===== config.mk =====
export PLATFORM = ihp-sg13g2
export DESIGN_NAME = dual_port_ram_clr
export DESIGN_NICKNAME = d
export VERILOG_FILES = /design/src/rtl/dual_port_ram_clr.sv
export SDC_FILE = /design/constraint.sdc
export NUM_CORES = 1
export LEC_CHECK = 0
export ABC_CLOCK_PERIOD_IN_PS = 1800
export BUFFER_PORTS_ARGS = -buffer_cell sg13g2_buf_2
export CORE_ASPECT_RATIO = 1.75
export CORE_MARGIN = 35
export CORE_UTILIZATION = 55
export CTS_CLUSTER_DIAMETER = 150
export DETAILED_ROUTE_END_ITERATION = 8
export PLACE_DENSITY = 0.8
export SYNTH_ARGS = -nofsm -noshare
export SYNTH_HDL_FRONTEND = slang
export SYNTH_SLANG_ARGS = --single-unit

===== constraint.sdc =====
create_clock -name clk -period 1.8 [get_ports clk]
set_clock_uncertainty 0.05 [all_clocks]
set_input_delay 0.09 -clock clk [delete_from_list [all_inputs] [get_ports clk]]
set_output_delay 0.09 -clock clk [all_outputs]
set_load 0.02 [all_outputs]

===== src/rtl/dual_port_ram_clr.sv =====
// Two-port RAM with a power-up clear sweep. Every word is zeroed after reset
// before the ports are allowed to touch memory.
module dual_port_ram_clr #(
    parameter int DW      = 8,
    parameter int AW      = 6,
    parameter int RD_MODE = 0
) (
    input  logic          clk,
    input  logic          rst_n,
    input  logic          en,
    input  logic          wr0,
    input  logic          wr1,
    input  logic [AW-1:0] add0,
    input  logic [AW-1:0] add1,
    input  logic [DW-1:0] data0_in,
    input  logic [DW-1:0] data1_in,
    output logic [DW-1:0] data0_out,
    output logic [DW-1:0] data1_out,
    output logic          rvalid0,
    output logic          rvalid1,
    output logic          busy,
    output logic          collision
);

    localparam int DEPTH = 1 << AW;

    typedef enum logic {
        ST_INIT  = 1'b0,
        ST_READY = 1'b1
    } state_t;

    state_t        state_q, state_d;
    logic [AW-1:0] cnt_q, cnt_d;
    logic          busy_q, busy_d;
    logic [DW-1:0] data0_q, data0_d;
    logic [DW-1:0] data1_q, data1_d;
    logic          rvalid0_q, rvalid0_d;
    logic          rvalid1_q, rvalid1_d;
    logic          collision_q, collision_d;

    logic [DW-1:0] mem_q [DEPTH];

    logic          we0_s, we1_s;
    logic [AW-1:0] wa0_s, wa1_s;
    logic [DW-1:0] wd0_s, wd1_s;
    logic [DW-1:0] rd0_s, rd1_s;
    logic          same_addr_s;

    // Read data per port, forwarding the other port's write data in write-first mode
    always_comb begin
        same_addr_s = (add0 == add1);
        if ((RD_MODE != 0) && !wr1 && same_addr_s) begin
            rd0_s = data1_in;
        end else begin
            rd0_s = mem_q[add0];
        end
        if ((RD_MODE != 0) && !wr0 && same_addr_s) begin
            rd1_s = data0_in;
        end else begin
            rd1_s = mem_q[add1];
        end
    end

    // Next-state, output and memory-write decode
    always_comb begin
        state_d     = state_q;
        cnt_d       = cnt_q;
        busy_d      = busy_q;
        data0_d     = data0_q;
        data1_d     = data1_q;
        rvalid0_d   = 1'b0;
        rvalid1_d   = 1'b0;
        collision_d = 1'b0;
        we0_s       = 1'b0;
        we1_s       = 1'b0;
        wa0_s       = add0;
        wa1_s       = add1;
        wd0_s       = data0_in;
        wd1_s       = data1_in;
        if (rst_n) begin
            case (state_q)
                ST_INIT: begin
                    we0_s = 1'b1;
                    wa0_s = cnt_q;
                    wd0_s = '0;
                    cnt_d = cnt_q + AW'(1);
                    if (cnt_q == {AW{1'b1}}) begin
                        state_d = ST_READY;
                        busy_d  = 1'b0;
                    end else begin
                        state_d = ST_INIT;
                        busy_d  = 1'b1;
                    end
                end
                ST_READY: begin
                    busy_d = 1'b0;
                    if (!en) begin
                        data0_d = '0;
                        data1_d = '0;
                    end else begin
                        if (!wr0) begin
                            we0_s = 1'b1;
                        end else begin
                            data0_d   = rd0_s;
                            rvalid0_d = 1'b1;
                        end
                        // Port 0 wins a dual-write clash; port 1's write is dropped
                        if (!wr1) begin
                            we1_s = !((!wr0) && same_addr_s);
                        end else begin
                            data1_d   = rd1_s;
                            rvalid1_d = 1'b1;
                        end
                        collision_d = (!wr0) && (!wr1) && same_addr_s;
                    end
                end
                default: begin
                    state_d = ST_INIT;
                    cnt_d   = '0;
                    busy_d  = 1'b1;
                end
            endcase
        end else begin
            we0_s = 1'b0;
            we1_s = 1'b0;
        end
    end

    // Control and output registers with synchronous reset
    always_ff @(posedge clk) begin
        if (!rst_n) begin
            state_q     <= ST_INIT;
            cnt_q       <= '0;
            busy_q      <= 1'b1;
            data0_q     <= '0;
            data1_q     <= '0;
            rvalid0_q   <= 1'b0;
            rvalid1_q   <= 1'b0;
            collision_q <= 1'b0;
        end else begin
            state_q     <= state_d;
            cnt_q       <= cnt_d;
            busy_q      <= busy_d;
            data0_q     <= data0_d;
            data1_q     <= data1_d;
            rvalid0_q   <= rvalid0_d;
            rvalid1_q   <= rvalid1_d;
            collision_q <= collision_d;
        end
    end

    // Memory array; contents only change through the decoded write strobes
    always_ff @(posedge clk) begin
        if (we1_s) begin
            mem_q[wa1_s] <= wd1_s;
        end
        if (we0_s) begin
            mem_q[wa0_s] <= wd0_s;
        end
    end

    assign data0_out = data0_q;
    assign data1_out = data1_q;
    assign rvalid0   = rvalid0_q;
    assign rvalid1   = rvalid1_q;
    assign busy      = busy_q;
    assign collision = collision_q;

endmodule


== Word-level counts from Yosys, hierarchy flattened ==
Memories as Yosys holds them, arrays and structs flattened.
Index checks and enable logic that the tools add are counted.

* Add/sub/neg operators: 1
* Multiply operators: 0
* Div/mod/pow operators: 0
* Magnitude comparators: 0
* Equal/unequal tests: 4
* Shift operators: 0
* Muxes and demuxes: 26
* Bitwise logic cells: 1
* Reduce and logical (&&, ||, !) cells: 9

{| class="wikitable"
|+ Operators with widths
! kind !! count
|-
| $mux W8 || 6
|-
| $mux W1 || 16
|-
| $mux W6 || 2
|-
| $add A6 B1 Y6 const B || 1
|-
| $eq A6 B6 Y1 || 1
|-
| $eq A6 B6 Y1 const B || 1
|-
| $ne A2 B1 Y1 const B || 2
|-
| $pmux W1 S2 || 2
|-
| $reduce_and A2 Y1 || 2
|-
| $logic_and A1 B1 Y1 || 3
|-
| $logic_not A1 Y1 || 3
|-
| $reduce_and A3 Y1 || 1
|-
| $not A1 Y1 || 1
|}

* Bits in registers: 27
* Bits in latches: 0
* Bits in writable memories: 512
* Bits in read-only memories: 0
* Input port bits: 33
* Output and inout bits: 20
* Word-level logic and storage cells: 50
* Memories kept: 1

{| class="wikitable"
|+ Memories
! memory !! depth !! bits a word !! rd ports !! clocked after Yosys merged registers in !! wr ports !! RTL line !! text
|-
| mem_q || 64 || 8 || 2 || 0 || 2 || 41 || <nowiki>logic [DW-1:0] mem_q [DEPTH];</nowiki>
|}

== Logic depth before layout (Yosys ltp) ==
Gate-level depths: netlist of run 1.

* Depth after elaboration: 9
* Depth in mapped cells: 13
* Gate-level depth less buffers: 7

== Worst setup path after synthesis of run 1 ==
OpenSTA, ideal clock, no wires.

* Path type: reg-to-reg
* From: register state_q
* To: memory mem_q[13][0]
* Library setup time: 0.122 ns
* Arrival: 1.373 ns
* Required time: 1.628 ns
* Setup slack: 0.255 ns
* Cell stages (with the launch flop): 14
* Path buffers: 6
* Clock period less this slack: 1.545 ns
* Cells stage by stage: dfrbpq_1 > buf_8 > nand2b_1 > buf_8 > buf_16 > nor3_2 > a21o_1 > nand2_1 > buf_4 > nor3_1 > buf_8 > a21o_1 > buf_8 > mux2_1

{| class="wikitable"
|+ RTL lines
! what !! RTL line !! text
|-
| start, declared || 32 || <nowiki>state_t state_q, state_d;</nowiki>
|-
| start signal, assigned || 141 || <nowiki>state_q <= state_d;</nowiki>
|-
| end, declared || 41 ||
|}

==> results.cfg, run 1 <==
[route]
routedWlPerCell_um = 47.5
drt.antenna.violating_nets = 0
route.detailed.drc = 0
drt_first_pass_iters = 5
drt_iter0_drc = 3408
via_per_inst = 7.60
wirelength_mm = 189
vias = 30200

[global_route]
grt_max_degree = 17
antenna_found_initial = 0
track_usage_pct = 13.4
grt_pass1_wl_mm = 260
grt_overflow = 0
grt_pass1_vias = 28300

[die]
ios = 53
num_rows = 121
die_w_um = 334
n_tap_cell = 0
coreArea_mm2 = 0.121
start_util_pct = 55.5
dieArea_mm2 = 0.177
die_y_um = 531

[timing]
fmax_mhz = 560
report.final.hold_viol_count = 0
drv_fanout = 1
fin_crit_ns = 1.79
setup_viol = 0
finalCritPeriodShare_pct = 99.3
finalMaxSlewViolations = 0
tightest_slew_ns = 0.513
setup_slack_ns = 0.0135
rsz0062_at_grt = true
slew_headroom_pct = 79.5

[placement]
io_buffers = 52
dp.cells = 3854
placed_area_mm2 = 0.0733
dpl_worst_slack_ns = -0.134
place.gp.congestion = 0.617
dp_hpwl_mm = 146

[worst_setup_path]
crit_chain = dlygate4sd3_1 -> buf_2 -> nand2b_2 -> o21ai_1 -> and2_2 -> nand2_2 -> nor2_1 -> a21o_1 -> buf_8 -> mux2_1
slowest_stage = dlygate4sd3_1
cp_num_buf_inv = 3
cp-start-kind = input pin
worst_setup_path_end_kind = flop
path_delay_family = simple AND/OR/NAND/NOR gates
max_stage_delay_ns = 0.40
path_max_fanout = 7
critPathRequiredTime_ns = 1.96
cp_data_arrival_time_ns = 1.95
worstSetupPathType = in2reg
r2r_setup_slack_ns = 0.02

[layout]
finalInstanceArea_mm2 = 0.0781
final_nets = 3990
antenna_cells = 0
final_core_util_pct = 64.8
drive_above_1_share_pct = 14.5
synthToLayoutAreaGrowth_pct = 16.7
most-common-layout-cells = mux2_1, dfrbpq_1, tiehi
instances_no_fill = 3968
layout_commonest_cell = mux2_1

[yosys]
synth.area.top_cells = dfrbpq_1, mux2_1, mux4_1, buf_8, buf_4
synth-main-ff-cell = dfrbpq_1
avgSynthCellArea_um2 = 22.0
synth_seq_cells = 539
yosys.area.top_type = dfrbpq_1
yosys.area.top_type_share_pct = 39.5
seq_area_frac_synth_pct = 39.5
synth_area_mm2 = 0.0669
synth_cell_types = 40
yosys_warnings = 1
synthCells = 3038

[power_and_ir_drop]
p_per_area_mw_per_mm2 = 461
finalPower_mw = 36.0
p_leak_nw = 3290
peakVddDrop_mv = 20.7

[clock_network]
clk_path_buf_depth = 3
cts_tree = built
clk-insertion-delay-late_ns = 0.34
cts_num_sinks = 539
htree_num_levels = 4
clk_pin_slew_ns = 0.03
cts_made_buffers = 85
root_buffer = buf_16

[hold_path]
hold_path_class = in2reg

[outcome]
violations = max-fanout violations
outcome = complete, but fails checks

[run]
maxCapViolCount = 0
==> tightest hold or removal path: stages <==
cell     delay (ns)
buf_2          0.12
nor3_1         0.10
a22oi_1        0.09
o21ai_1        0.06
==> Yosys cell counts, types with 2 or more instances <==
| cell type | instances |
|---|---|
| a22oi_1 | 102 |
| buf_4 | 116 |
| nor2b_2 | 3 |
| and4_1 | 3 |
| inv_2 | 3 |
| nor2_1 | 72 |
| mux2_1 | 1122 |
| nor2b_1 | 26 |
| xnor2_1 | 5 |
| buf_8 | 84 |
| or2_1 | 3 |
| nand2_2 | 9 |
| buf_1 | 150 |
| a21oi_2 | 20 |
| nand2b_1 | 35 |
| nor3_1 | 28 |
| nor4_1 | 2 |
| nand3_1 | 45 |
| a21o_2 | 5 |
| o21ai_1 | 110 |
| a221oi_1 | 59 |
| nand4_1 | 13 |
| mux4_1 | 184 |
| nand2_1 | 54 |
| buf_16 | 2 |
| nor3_2 | 7 |
| and3_1 | 5 |
| nand3b_1 | 3 |
| dfrbpq_1 | 539 |
| a21oi_1 | 63 |
| inv_1 | 16 |
| and2_1 | 37 |
| xor2_1 | 5 |
| buf_2 | 77 |
| a21o_1 | 26 |
==> report_power, final <==
part	internal [mW]	switching [mW]
registers	18.4	1.03
clock network	7.90	4.02
logic	2.53	2.14
==> layer usage <==
metal	vias up	global-route usage [%]	wire, µm
Metal3	2482	17.9	70700
Metal5	-	0.193	1250
Metal2	14300	33.4	87500
Metal1	13200	-	-
Metal4	97	4.22	29200
==> path summary, 6_finish.rpt <==
| kind | end | depth (start not counted) | start |
|---|---|---|---|
| hold / removal | data0_out[7] | 4 | add0[5] |
| setup / recovery | mem_q[56][4] | 10 | en |
| hold reg to reg | data0_out[3] | 2 | data0_out[3] |
| setup reg to reg | mem_q[57][4] | 11 | state_q |
==> final cells by class <==
cell class              count  area (µm²)
inverters                  19         109
flip-flops and latches    539       26400
tie cells                 539        3910
fillers                  5442       42500
multi-input cells        2050       35000
repair buffers            723        8230
clock buffers              98        4450
==> stage by stage <==
| step | TNS [ns] | hold WS [ns] |
|---|---|---|
| global route | -0.382 | 0.0289 |
| CTS | 0 | 0.0229 |
| floorplan | 0 | 0.0987 |
| finish | 0 | 0.117 |
| global placement | -2.53 | 0.247 |
| detailed placement | -4.49 | 0.263 |
==> cells by family (layout without fill, tap and decap cells) <==
logic type	Yosys count	in the layout	share of synthesized area (%)
buffers and inverters	448	840	8.45
AOI/OAI and AO/OA	385	385	6.31
muxes	1306	1306	40.9
and+or+nand+nor	349	349	4.65
xor gates and xnor gates	10	10	0.217
DFF	539	539	39.5
other	1	539	0.0108
==> registers in the layout, indices dropped and copies added, names as in the netlist <==
register and flops:
busy 1, cnt_q 6, collision 1, data0_out 8, data1_out 8, mem_q 512, rvalid0 1, rvalid1 1
state_q 1
==> repair_timing <==
action                                  in CTS  in global routing
endpoints found under the setup margin      67                351
cloned                                       0                  0
hold buffers                                 2                  0
hold endpoints to repair                     2                  0
setup buffers                                4                 11
resized for setup                            7                 32
pin swaps                                    2                  7
No activity file was read; power rests on OpenSTA's default activity.
==> run 2, diff against run 1 <==
- CAP_MARGIN: not set -> 30
- CELL_PAD_IN_SITES_DETAIL_PLACEMENT: not set -> 1
- CELL_PAD_IN_SITES_GLOBAL_PLACEMENT: not set -> 1
- CTS_CLUSTER_DIAMETER: 150 -> not set
- PLACE_DENSITY: 0.8 -> 0.9
==> run 2 against run 1 <==
Compared with the run above:
- critical path type is now reg2reg
- the run ends with max-fanout violations, negative setup slack unresolved
- wire length is 47% higher
- final area is 1.8% higher
- global-route usage is 4.9 points higher
- non-clock buffer count is 52 higher
- critical endpoint unchanged
- die area stayed put
- sequential power hardly changed
- maximum frequency is 12% lower
- combinational power is 19% higher
- cell count is 1.3% higher
==> results.cfg, run 2 (same netlist as run 1, synthesis figures left out) <==
[outcome]
outcome = complete, but fails checks
violations = max-fanout violations, negative setup slack

[layout]
final_core_util_pct = 65.9
instances_no_fill = 4020
drive_above_1_share_pct = 16.4
layout_commonest_cell = mux2_1
most-common-layout-cells = mux2_1, tiehi, dfrbpq_1
antenna_cells = 0
num-fill-cells = 6731
regArea_mm2 = 0.0264
regMostFlops = mem_q
largest_reg_flops = 512
synthToLayoutAreaGrowth_pct = 18.7
multi_input_area_mm2 = 0.0351
final_nets = 4042
finalInstanceArea_mm2 = 0.0795

[global_route]
grt_overflow = 0
grt_pass1_wl_mm = 349
track_usage_pct = 18.3
grt_max_degree = 17
grt_pass1_vias = 33600
antenna_found_initial = 0

[timing]
rsz0062_at_grt = true
drv_fanout = 1
hold_ws_ns = 0.102
fin_crit_ns = 2.04
slew_headroom_pct = 78.4
tightest_slew_ns = 0.543
setup_slack_ns = -0.235
setup_viol = 509
setup_tns_ns = -37.36
fmax_mhz = 491
report.final.hold_viol_count = 0
finalMaxSlewViolations = 0
finalCritPeriodShare_pct = 113

[clock_network]
cts_made_buffers = 85
cts_tree = built
clk_path_buf_depth = 3
cts_num_sinks = 539
clk_pin_slew_ns = 0.03
clk-insertion-delay-late_ns = 0.36
root_buffer = buf_16
htree_num_levels = 4

[die]
num_rows = 121
ios = 53
coreArea_mm2 = 0.121
n_tap_cell = 0
start_util_pct = 55.5
dieArea_mm2 = 0.177
die_y_um = 531
die_w_um = 334

[hold_path]
whs_endpoint = mem_q[34][6]
hold_depth = 3
hp-start = data1_in[6]
hold_path_class = in2reg

[placement]
dp.cells = 3852
dpl_worst_slack_ns = -0.278
place.gp.congestion = 0.590
io_buffers = 52
placed_area_mm2 = 0.0736
dp_hpwl_mm = 165

[worst_setup_path]
max_stage_delay_ns = 0.20
r2r_cells = 11
path_max_fanout = 8
worstSetupPathType = reg2reg
cp_data_arrival_time_ns = 2.21
reg2reg_from = state_q
crit_chain = nand2b_2 -> buf_4 -> nor3_2 -> a21o_2 -> nand2_2 -> buf_4 -> nor2_2 -> buf_8 -> buf_2 -> mux2_1 -> mux2_1
critPathRequiredTime_ns = 1.98
cp-start-kind = flop
worst_setup_path_end_kind = flop
r2r_setup_slack_ns = -0.24
slowest_stage = dfrbpq_2
reg2reg_to = mem_q[56][4]

[route]
route.detailed.drc = 0
vias = 37400
wirelength_mm = 278
drt.antenna.violating_nets = 0
routedWlPerCell_um = 69.2
via_per_inst = 9.30
drt_iter0_drc = 6042
drt_first_pass_iters = 5

[power_and_ir_drop]
peakVddDrop_mv = 13.5
finalPower_mw = 37.7
p_per_area_mw_per_mm2 = 475
p_leak_nw = 2770

[run]
maxCapViolCount = 0
run 2: changes by cell type in the layout (fill, tap and decap cells not counted), moves of 4 or more:
cell and delta:
buf_1 +8, buf_2 -11, buf_4 +4, buf_8 +49, nand2b_1 -4, nand2b_2 +4, nor2_1 -16, nor2_2 +16
nor2b_1 -4, nor2b_2 +4, nor3_1 -7, nor3_2 +7
run 2: critical path: cells and delay by family, from the launching register on:
kind                   cells  cell delay, ns
DFF                        1            0.20
muxes                      2            0.36
buffers and inverters      4            0.48
AOI/OAI and AO/OA          1            0.19
and+or+nand+nor            4            0.61
run 2: cell type report:
| type | instances | area share, % |
|---|---|---|
| timing repair buffer | 775 | 11.9 |
| sequential | 539 | 33.2 |
| inverter | 19 | 0.137 |
| multi-input combinational | 2050 | 44.2 |
| tie | 539 | 4.92 |
| clock buffer | 98 | 5.59 |
run 2: how the worst max path moves through the flow:
stage / start / end / slack (ns)
2_1_floorplan: state_q / mem_q[13][0] / 0.25
3_3_place_gp: add1[2] / data1_out[2] / -0.16
3_5_place_dp: state_q / mem_q[27][5] / -0.28
4_1_cts: state_q / mem_q[16][6] / 0.002
5_1_grt: state_q / mem_q[7][7] / -0.27
6_report: state_q / mem_q[56][4] / -0.24
run 2: routing by layer:
| metal | vias up | routed length (µm) | track usage (%) |
|---|---|---|---|
| Metal1 | 13300 | - | - |
| Metal2 | 18400 | 114000 | 43.7 |
| Metal3 | 5254 | 96100 | 22.8 |
| Metal4 | 347 | 65800 | 9.78 |
| Metal5 | - | 2300 | 0.123 |
run 2: what timing repair did:
| item | CTS | global route |
|---|---|---|
| endpoints found under the hold margin | 2 | 1 |
| setup buffers | 22 | 44 |
| gates resized for setup | 74 | 67 |
| hold buffers | 3 | 1 |
| cloned | 0 | 0 |
| pin swaps | 13 | 27 |
| endpoints found under the setup margin | 505 | 470 |
run 2: report_power, final:
group | internal [mW] | total [mW] | switching, mW
registers | 18.4 | 19.7 | 1.28
logic | 2.58 | 5.55 | 2.97
clock network | 7.91 | 12.5 | 4.56
total | 28.9 | 37.7 | 8.81
==> run 3, diff against run 2 <==
- ABC_CLOCK_PERIOD_IN_PS: 1800 -> not set
- CELL_PAD_IN_SITES_DETAIL_PLACEMENT: 1 -> 2
- CELL_PAD_IN_SITES_GLOBAL_PLACEMENT: 1 -> 2
- CORE_MARGIN: 35 -> 17
- CORE_UTILIZATION: 55 -> 48
==> run 3 against run 2 <==
Compared with the run above:
- the flow still finishes with violations (max-fanout violations, negative setup slack)
- die area shrank 5.8%
- via count grew 1.4%
- cell count grew 2.9%
- global-route usage grew 3.5 points
- highest routed layer unchanged
==> results.cfg, run 3 (same netlist as run 1, synthesis figures left out) <==
[outcome]
outcome = complete, but fails checks
violations = max-fanout violations, negative setup slack

[timing]
setup_slack_ns = -0.216
rsz0062_at_grt = true
setup_viol = 464
setup_tns_ns = -37.43
slew_headroom_pct = 73.7
finalCritPeriodShare_pct = 112
finalMaxSlewViolations = 0
fin_crit_ns = 2.02
hold_ws_ns = 0.138
tightest_slew_ns = 0.660
report.final.hold_viol_count = 0
drv_fanout = 1
fmax_mhz = 496

[die]
start_util_pct = 48.3
ios = 53
coreArea_mm2 = 0.138
die_w_um = 316
num_rows = 130
n_tap_cell = 0
die_y_um = 528
dieArea_mm2 = 0.167

[clock_network]
htree_num_levels = 4
root_buffer = buf_16
clk-insertion-delay-late_ns = 0.37
cts_made_buffers = 85
clk_pin_slew_ns = 0.03
cts_num_sinks = 539
clk_path_buf_depth = 3
cts_tree = built

[layout]
synthToLayoutAreaGrowth_pct = 22.7
drive_above_1_share_pct = 18.4
layout_commonest_cell = mux2_1
instances_no_fill = 4135
most-common-layout-cells = mux2_1, tiehi, dfrbpq_1
num-fill-cells = 7253
largest_reg_flops = 512
antenna_cells = 0
final_nets = 4157
regMostFlops = mem_q

[hold_path]
hold_path_class = in2reg

[route]
via_per_inst = 9.17
vias = 37900
drt_iter0_drc = 5811
wirelength_mm = 313
routedWlPerCell_um = 75.7
drt.antenna.violating_nets = 0
drt_first_pass_iters = 5
route.detailed.drc = 0

[placement]
place.gp.congestion = 0.580
dp_hpwl_mm = 186
dpl_worst_slack_ns = -0.288
io_buffers = 52
dp.cells = 3863

[global_route]
grt_use_metal3_pct = 26.6
metal4_usage_pct = 11.0
antenna_found_initial = 1
grt_use_metal2_pct = 53.3
grt_overflow = 0
grt_pass1_vias = 34300
track_usage_pct = 21.9
grt_pass1_wl_mm = 382
grt.busiest_layer = Metal2
grt_max_degree = 17

[worst_setup_path]
critPathRequiredTime_ns = 1.97
path_max_fanout = 8
worstSetupPathType = reg2reg
worst_setup_path_end_kind = flop
r2r_setup_slack_ns = -0.22
cp-start-kind = flop
cp_data_arrival_time_ns = 2.18

[power_and_ir_drop]
finalPower_mw = 38.3
peakVddDrop_mv = 31.8
p_per_area_mw_per_mm2 = 467
p_leak_nw = 4200

[run]
maxCapViolCount = 0
run 3: cell count changes in the layout (fill, tap and decap cells not counted), sizes merged:
cell | previous run | this run
buf | 869 | 984
run 3: path summary, 6_finish.rpt:
check / from / endpoint / cells past startpoint
worst max-delay path: cnt_q[1] / mem_q[42][0] / 10
worst min-delay path: data1_in[0] / mem_q[9][0] / 3
worst max register to register: cnt_q[1] / mem_q[42][0] / 10
worst min register to register: mem_q[29][2] / mem_q[29][2] / 1
run 3: repair_timing:
action | 4_1_cts | 5_1_grt
gates cloned | 0 | 0
endpoints found under the setup margin | 500 | 520
gates resized for setup | 93 | 149
pin swaps | 18 | 69
endpoints found under the hold margin | 6 | 0
hold buffers | 4 | 0
setup buffers | 23 | 150
run 3: layer usage:
layer,vias up,share of wire (%),wire length (µm)
Metal1,13600,-,-
Metal3,4566,34,108000
Metal2,19500,44,136000
Metal4,220,22,67400
Metal5,-,0.47,1470
run 3: worst max-delay path: stages (launching register included):
cell and delay (ns):
dfrbpq_1 0.36, inv_1 0.17, nor3_2 0.19, nand2b_2 0.16, buf_8 0.11, nand2_2 0.10
buf_8 0.11, nor2_2 0.11, buf_8 0.13, mux2_1 0.21, mux2_1 0.18
run 3: cell type report:
| cell class | instances | area [µm²] | area share [%] |
|---|---|---|---|
| inverter | 19 | 114 | 0.139 |
| clock buffer | 98 | 4450 | 5.41 |
| sequential | 539 | 26400 | 32.2 |
| multi-input combinational | 2050 | 35200 | 42.9 |
| timing repair buffer | 890 | 12000 | 14.7 |
| tie | 539 | 3910 | 4.76 |
run 3: power by group:
| part | switching [mW] | internal [mW] | total, mW |
|---|---|---|---|
| Clock | 4.65 | 7.92 | 12.6 |
| Combinational | 3.32 | 2.69 | 6.01 |
| Sequential | 1.36 | 18.4 | 19.8 |
run 3: metrics by stage:
| step | utilization (%) | area [µm²] |
|---|---|---|
| final | 59.3 | 82100 |
| after floorplan | - | 70800 |
| after detailed placement | 53.6 | 74200 |
| after global placement | 53.6 | 74200 |
| after global routing | 59.3 | 82100 |
| after CTS | 57.3 | 79400 |
